## config.mk

```make
export PLATFORM = asap7
export DESIGN_NAME = alu_issue_ctrl
export DESIGN_NICKNAME = d
export VERILOG_FILES = /design/src/rtl/nano_cpu_pkg.sv /design/src/rtl/nano_regfile.sv /design/src/rtl/alu_issue_ctrl.sv
export SDC_FILE = /design/constraint.sdc
export NUM_CORES = 2
export LEC_CHECK = 0
export BUFFER_PORTS_ARGS = -buffer_cell BUFx2_ASAP7_75t_R
export CAP_MARGIN = 25
export CORE_MARGIN = 1.5
export CORE_UTILIZATION = 45
export CORNER = BC
export DETAILED_ROUTE_END_ITERATION = 8
export HOLD_SLACK_MARGIN = 8.0
export PLACE_DENSITY = 0.6
export RECOVER_POWER = 50
export REMOVE_ABC_BUFFERS = 1
export SYNTH_ARGS = -nofsm -noshare
export SYNTH_HDL_FRONTEND = slang
export SYNTH_HIERARCHICAL = 1
export SYNTH_MINIMUM_KEEP_SIZE = 0
export SYNTH_SLANG_ARGS = --single-unit
```

## constraint.sdc

```tcl
# times in ps, capacitances in fF
create_clock -name clk -period 4250 [get_ports clk]
set_clock_uncertainty 15 [all_clocks]
set_input_delay 212.5 -clock clk [delete_from_list [all_inputs] [get_ports clk]]
set_output_delay 212.5 -clock clk [all_outputs]
set_load 10 [all_outputs]
```

## src/rtl/nano_cpu_pkg.sv

```systemverilog
// nano_cpu_pkg: shared opcode/funct3 constants and FSM state encoding
package nano_cpu_pkg;
    localparam logic [6:0] OPC_OP     = 7'b0110011;
    localparam logic [6:0] OPC_OP_IMM = 7'b0010011;
    localparam logic [6:0] OPC_LUI    = 7'b0110111;
    localparam logic [2:0] F3_ADD = 3'b000;
    localparam logic [2:0] F3_SLL = 3'b001;
    localparam logic [2:0] F3_SRL = 3'b101;
    localparam logic [2:0] F3_AND = 3'b111;
    typedef enum logic [1:0] {S_IDLE = 2'd0, S_ISSUE = 2'd1, S_WAIT = 2'd2} state_t;
    function automatic logic is_shift(input logic [2:0] f3);
        return f3 == F3_SLL || f3 == F3_SRL;
    endfunction
endpackage

```

## src/rtl/nano_regfile.sv

```systemverilog
// nano_regfile: 32x32 register file, two read ports plus debug port, x0 reads zero
module nano_regfile (
    input  logic        clk,
    input  logic        rst,
    input  logic        we,
    input  logic [4:0]  waddr,
    input  logic [31:0] wdata,
    input  logic [4:0]  raddr1,
    input  logic [4:0]  raddr2,
    input  logic [4:0]  dbg_addr,
    output logic [31:0] rdata1,
    output logic [31:0] rdata2,
    output logic [31:0] dbg_data
);
    logic [31:0] mem [32];
    // synchronous write, x0 never written
    always_ff @(posedge clk or posedge rst) begin
        if (rst) begin
            for (int i = 0; i < 32; i++) mem[i] <= '0;
        end else if (we && waddr != '0) begin
            mem[waddr] <= wdata;
        end
    end
    assign rdata1   = raddr1   == '0 ? '0 : mem[raddr1];
    assign rdata2   = raddr2   == '0 ? '0 : mem[raddr2];
    assign dbg_data = dbg_addr == '0 ? '0 : mem[dbg_addr];
endmodule

```

## src/rtl/alu_issue_ctrl.sv

```systemverilog
// alu_issue_ctrl: decodes RV32 ALU instructions, issues them to the ALU and writes results back
module alu_issue_ctrl
    import nano_cpu_pkg::*;
#(
    parameter int TIMEOUT = 8
) (
    input  logic        clk,
    input  logic        rst,
    input  logic [31:0] instr,
    input  logic        instr_valid,
    output logic        instr_ready,
    output logic        alu_r_i_s,
    output logic [2:0]  alu_funct3,
    output logic [31:0] alu_a,
    output logic [31:0] alu_b,
    output logic        alu_in_valid,
    input  logic [31:0] alu_out,
    input  logic        alu_out_valid,
    output logic        wb_valid,
    output logic [4:0]  wb_rd,
    output logic [31:0] wb_data,
    output logic        illegal_err,
    output logic        timeout_err,
    input  logic [4:0]  dbg_addr,
    output logic [31:0] dbg_data
);
    localparam int CW = $clog2(TIMEOUT);
    state_t state, state_n;
    logic [CW-1:0] cnt;
    logic [4:0] rd_q;
    logic [6:0] opc, f7;
    logic [2:0] f3;
    logic [31:0] rd1, rd2, dec_a, dec_b;
    logic xfer, legal, we, timed_out, is_op, is_opi, is_lui;
    assign opc = instr[6:0];
    assign f3  = instr[14:12];
    assign f7  = instr[31:25];
    assign instr_ready = state == S_IDLE;
    assign xfer = instr_valid && instr_ready;
    assign we = state == S_WAIT && alu_out_valid;
    assign timed_out = state == S_WAIT && !alu_out_valid && cnt == CW'(TIMEOUT - 1);
    nano_regfile u_rf (
        .clk(clk), .rst(rst), .we(we), .waddr(rd_q), .wdata(alu_out),
        .raddr1(instr[19:15]), .raddr2(instr[24:20]), .dbg_addr(dbg_addr),
        .rdata1(rd1), .rdata2(rd2), .dbg_data(dbg_data)
    );
    // decode: legality and operand selection; shifts only ever see a 5-bit amount
    always_comb begin
        is_op  = opc == OPC_OP && f7 == '0 && (f3 == F3_ADD || f3 == F3_AND || is_shift(f3));
        is_opi = opc == OPC_OP_IMM && (f3 == F3_ADD || f3 == F3_AND || (is_shift(f3) && f7 == '0));
        is_lui = opc == OPC_LUI;
        legal  = is_op || is_opi || is_lui;
        dec_a  = is_lui ? '0 : rd1;
        dec_b  = is_lui ? {instr[31:12], 12'b0} :
                 is_op  ? (is_shift(f3) ? {27'b0, rd2[4:0]} : rd2) :
                          (is_shift(f3) ? {27'b0, instr[24:20]} : {{20{instr[31]}}, instr[31:20]});
    end
    // next state: illegal instructions are consumed without leaving IDLE
    always_comb begin
        state_n = state == S_IDLE  ? (xfer && legal ? S_ISSUE : S_IDLE) :
                  state == S_ISSUE ? S_WAIT :
                  (we || timed_out) ? S_IDLE : S_WAIT;
    end
    // state register
    always_ff @(posedge clk or posedge rst) begin
        if (rst) state <= S_IDLE;
        else     state <= state_n;
    end
    // registered outputs; funct3/r_i_s only change on a transfer so they hold through WAIT
    always_ff @(posedge clk or posedge rst) begin
        if (rst) begin
            alu_r_i_s    <= 1'b0;
            alu_funct3   <= '0;
            alu_a        <= '0;
            alu_b        <= '0;
            alu_in_valid <= 1'b0;
            wb_valid     <= 1'b0;
            wb_rd        <= '0;
            wb_data      <= '0;
            illegal_err  <= 1'b0;
            timeout_err  <= 1'b0;
            rd_q         <= '0;
            cnt          <= '0;
        end else begin
            alu_in_valid <= xfer && legal;
            illegal_err  <= xfer && !legal;
            timeout_err  <= timed_out;
            wb_valid     <= we;
            wb_rd        <= we ? rd_q : '0;
            wb_data      <= we ? alu_out : '0;
            cnt          <= state == S_WAIT ? cnt + 1'b1 : '0;
            if (xfer && legal) begin
                alu_a      <= dec_a;
                alu_b      <= dec_b;
                alu_funct3 <= is_lui ? F3_ADD : f3;
                alu_r_i_s  <= !is_lui;
                rd_q       <= instr[11:7];
            end
        end
    end
endmodule

```

* After elaboration in Yosys (flattened, before gate mapping)
Index checks and enable logic that the tools add are counted.
** Storage, ports and cells
- Register bits :: 1143
- Output and inout bits :: 142
- Word-level logic and storage cells :: 121
** Cells by class
- Add/subtract/negate cells :: 1
- Magnitude comparators :: 5
- Eq/ne operators :: 9
- Mux-type cells :: 28
- Bitwise operators :: 4
- Reduce and logical (&&, ||, !) cells :: 29
** Operators with widths (number)
- $bwmux 1024 :: 1
- $mux 32 :: 16
- $bmux 32 s5 :: 3
- $demux 32 s5 :: 1
- $ge 6x6->1 const B :: 4
- $not 5->6 :: 4
- $logic_not 5->1 :: 3
- $eq 7x6->1 const B :: 2
- $logic_and 1x1->1 :: 12
- $eq 3x3->1 const B :: 3
- $eq 7x5->1 const B :: 1
- $logic_not 7->1 :: 1
- $logic_or 1x1->1 :: 7
- $lt 6x1->1 const B :: 1
- $mux 2 :: 3
- $mux 3 :: 2
- $mux 5 :: 1
- $reduce_bool 5->1 :: 1
- $add 3x1->3 const B :: 1
- $eq 3x1->1 const B :: 1
- $logic_not 1->1 :: 3
- $logic_not 3->1 :: 1
- $eq 2x1->1 const B :: 1
- $eq 2x2->1 const B :: 1
- 2 further kinds :: 2

* Longest topological paths before layout
- Depth after elaboration :: 10
- Depth in mapped cells :: 12
- Gate-level depth less buffers :: 8

* Cells and area by module
The synthesis kept the hierarchy.
** By module, submodules not included
- nano_regfile :: times used 1, cells an instance 8552, area each 1092.086 sq um, seq. area each 376.047 sq um
- alu_issue_ctrl :: times used 1, cells an instance 615, area each 89.580 sq um, seq. area each 44.731 sq um

* Least setup slack after synthesis
Ideal clock, no wire load.
- Path type :: input port to output port
- Start :: input port dbg_addr[0]
- End :: output port dbg_data[27]
- Data arrival time :: 395.4 ps
- Data required time :: 4022.5 ps
- Setup slack :: 3627.1 ps
- Cell stages on the path :: 8
- Cells stage by stage :: BUFx2 > BUFx3 > BUFx2 > NAND2x1 > OA211x2 > OR3x1 > AO33x2 > OR3x1
** Between the ends
- Word-level cells in the longest chain between the ends :: 5
- Elaborated cells on any way between the ends :: 6
** Ends and longest elaborated chain
- start, declared :: line alu_issue_ctrl.sv:24 : input logic [4:0] dbg_addr,
- $not 5->6 (not written as such) :: line nano_regfile.sv:26 : assign dbg_data = dbg_addr == '0 ? '0 : mem[dbg_addr];
- $bmux 32 s5 :: line nano_regfile.sv:26
- $mux 32 (not written as such) (2 in a row) :: line nano_regfile.sv:26
- $mux 32 * :: line nano_regfile.sv:26
- end, declared :: line alu_issue_ctrl.sv:25 : output logic [31:0] dbg_data
Every way passes the cells marked *; elsewhere a longest branch is shown, timed or not. The select of a mux whose other input is x is not followed.

* Worst setup path after layout
- Start :: input port dbg_addr[0]
- End :: output port dbg_data[2]
Same word-level chain as after synthesis.

==> out/metrics.csv <==
stage;metric;value;unit
yosys;async_reset_ff_share;100;%
grt;track_usage;17.5;%
drt;final_antenna_net_count;0;
yosys;yosys.area.top_type;DFFASRHQNx1;
setup_path;cp-start-kind;input pin;
final_layout;seq_area;421;um^2
clock_network;cts_buffers;68;
pwr;pwr-share-clk;45.5;%
clock_network;cts.sinks;1110;
sta;final.min_clock_period;1022;ps
sta;slew_headroom;-40.3;%
worst_hold_path;hold_path_class;reg2reg;
grt;overflow;0;
setup_path;max_stage_delay;69;ps
placement;port_buffers;214;
setup_path;path_cells;BUFx8 -> BUFx3 -> BUFx6f -> BUFx3 -> OA211x2 -> OR3x1 -> AO33x2 -> OR3x1 -> BUFx2;
yosys;synth_ff_type;DFFASRHQNx1;
setup_path;crit_type;in2out;
die;fp.dieW;54.2;um
setup_path;cp-end-kind;output port;
drt;drt_iter0_markers;3531;
sta;drv_slew;633;
placement;gp_congestion;0.609;
clock_network;cts_resized;0;
yosys;netlist_area;1180;um^2
placement;placed_cell_area;1210;um^2
final_layout;drive_above_1_share;33.9;%
final_layout;diodes;0;
yosys;yosysTopAreaCellShare;35.6;%
pwr;pwr-share-comb;21.9;%
clock_network;ctsHoldBuffers;0;
setup_path;crit_start;dbg_addr[0];
yosys;yosys_register_bits;1110;
die;initial_core_util;45.2;%
pwr;sequentialPowerShare;32.6;%
drt;drt-pass1-iter-count;5;
drt;routed_wl;45.2;mm
clock_network;htreeDepth;3;
die;fp.dieArea;2940;um^2
final_layout;area.growth.synth_to_final;5.36;%
sta;finalSetupTns;0;ps
final_layout;nets;9811;
clock_network;postCtsSetupBuffers;0;
setup_path;cp_max_fo;117;
yosys;yosys-top-cells-area;DFFASRHQNx1 36%, NAND2x1 14%, OA211x2 11%;
grt;grt_pass1_vias;82067;
grt;grt_pass1_wl;60.6;mm
yosys;ys_types;42;
yosys;synthCells;9167;
final_layout;nFillCells;13561;
pwr;switching_share;32.3;%
setup_path;reg2reg_from;state[1];
pwr;power_leakage;750;nW
drt;drc;0;
setup_path;slowest_stage;BUFx3;
outcome;violations;capacitance limit, slew limit;
die;core-area;2610;um^2
sta;rsz0062_at_grt;no;
die;die_y;54.2;um
pwr;p_per_area;732;nW/um^2
final_layout;fin_area;1250;um^2
die;num_io_pins;215;
yosys;synth_seq_area_share;35.6;%
pwr;vdd_drop_max;0.526;mV
worst_hold_path;min_from;u_rf/mem[888];
clock_network;cts_tree;done;
clock_network;cts_root_buf;BUFx16f;
placement;dp_slack;3330;ps
final_layout;multiInputGateArea;655;um^2
sta;hold_slack;33.2;ps
sta;finalSetupViolations;0;
die;rows;189;
pwr;p_sw;0.000294;W
sta;timing.final.ws_setup;3228;ps
run;max_cap_violations;5;
sta;final_hold_viol_count;0;
clock_network;clk_pin_slew;13;ps
clock_network;cts_buffer_depth;3;
drt;routedWlPerCell;4.36;um
yosys;synth.avg_cell_area;0.129;um^2
setup_path;critical_path.top_delay_family;buffers and inverters;
sta;finalCritPeriodShare;24.1;%
setup_path;critPathBufInv;5;
drt;vias_per_cell;9.79;
clock_network;insertion_delay;85;ps
sta;max_freq;978;MHz
grt;grt_max_degree;124;
setup_path;cp.arrival;795;ps
placement;dp_hpwl;25.1;mm
yosys;yosys_warnings;33;
setup_path;critPathRequiredTime;4023;ps
outcome;status;finished with violations;
pwr;intPower;0.000616;W
drt;vias;101403;
sta;tightestPinTransition;449;ps
## tightest hold or removal path: stages, from the launching register on
cell         delay (ps)
DFFASRHQNx1          42
NAND2x1               7
OA21x2               12
## per-stage QoR
stage | total power (W) | std cells | util (%)
floorplan | 0.000454 | 9284 | -
global placement | 0.000496 | 10229 | 46.1
detailed placement | 0.000497 | 10231 | 46.2
CTS | 0.000903 | 10356 | 47.6
global route | 0.000925 | 10362 | 47.7
finish | 0.000911 | 10362 | 47.7
## final timing paths
kind	to	slack [ps]	cells past startpoint
worst min register to register	u_rf/mem[888]	33	2
max in group asynchronous	u_rf/mem[480]	3509	5
worst min-delay path	u_rf/mem[888]	33	2
min in group asynchronous	wb_data[7]	162	2
worst max register to register	u_rf/mem[95]	3594	9
worst max-delay path	dbg_data[2]	3228	9
## placed cells by master (no fill, tap or decap), types with 28 or more instances in the layout
cell type,synthesis,routed
NAND2x1,1828,1813
OA21x2,1202,1202
OA211x2,1147,1147
DFFASRHQNx1,1110,1110
TIEHIx1,2,1110
INVx1,714,706
AO21x1,640,640
OR3x1,272,273
AND2x2,251,250
BUFx2,902,238
AND3x1,170,170
AO221x1,116,116
BUFx3,70,109
OR4x1,109,108
NOR2x1,87,85
OAI21x1,80,80
AOI221x1,78,78
AOI211x1,69,69
BUFx24,0,61
AO31x2,57,57
AOI21x1,33,33
AO21x2,33,33
BUFx6f,9,32
AO33x2,28,28
## Yosys cell counts (2+ instances only)
library cell / instances
OA21x2: 1202
BUFx6f: 9
OAI21x1: 80
OA211x2: 1147
AO21x1: 640
DFFASRHQNx1: 1110
OR4x1: 109
AND4x1: 14
OA221x2: 22
OA31x2: 26
OA22x2: 2
NAND2x1: 1828
INVx1: 714
OR2x2: 8
OA33x2: 2
INVx2: 3
AO221x1: 116
BUFx2: 902
TIEHIx1: 2
OAI22x1: 20
AND2x2: 251
AND3x1: 170
AO33x2: 28
NAND3x1: 6
BUFx3: 70
BUFx4f: 2
BUFx12f: 8
AOI211x1: 69
OR3x1: 272
AND5x1: 26
AOI21x1: 33
AO21x2: 33
AOI22x1: 9
AOI221x1: 78
OR3x2: 2
AO31x2: 57
OR5x1: 6
NOR2x1: 87
## sequential cells by signal, summed over array words and instances (netlist names)
| name | flops |
|---|---|
| alu_r_i_s | 1 |
| wb_rd | 5 |
| u_rf/mem | 992 |
| illegal_err | 1 |
| timeout_err | 1 |
| alu_funct3 | 3 |
| wb_data | 32 |
| state | 2 |
| rd_q | 5 |
| cnt | 3 |
| wb_valid | 1 |
| alu_b | 32 |
| alu_a | 32 |
## metal layers
layer	track usage, %	up-vias	wire length [um]
M1	-	32089	-
M2	39.2	58065	14600
M3	35.9	10274	21700
M4	6.79	953	7220
M5	3.55	18	1540
M6	0.0436	4	34
M7	0.0670	-	22
## cells by family after synthesis
logic type / count (synthesis) / share of synthesized area, %
AO/OA/AOI/OAI: 3566 / 34.5
XOR/XNOR: 1 / 0.0136
buffers and inverters: 1708 / 9.05
flip-flops: 1110 / 35.6
other: 2 / 0.00740
AND/OR/NAND/NOR: 2780 / 20.9
## power by group through the flow
stage	Combinational, W	Sequential [W]	Clock, W
2_1_floorplan	0.000123	0.000331	0
4_1_cts	0.000194	0.000296	0.000413
3_5_place_dp	0.000194	0.000303	0
5_1_grt	0.000203	0.000297	0.000425
6_report	0.000200	0.000297	0.000414
3_3_place_gp	0.000193	0.000303	0
## layout make-up
| type | instances | area share (%) |
|---|---|---|
| Tap cell | 569 | 1.33 |
| Inverter | 717 | 2.54 |
| Clock buffer | 105 | 2.86 |
| Clock inverter | 20 | 0.237 |
| Timing Repair Buffer | 384 | 2.73 |
| Sequential cell | 1110 | 33.8 |
| Tie cell | 1110 | 3.90 |
| Multi-Input combinational cell | 6347 | 52.6 |
Power figures use the tool's default switching activity.
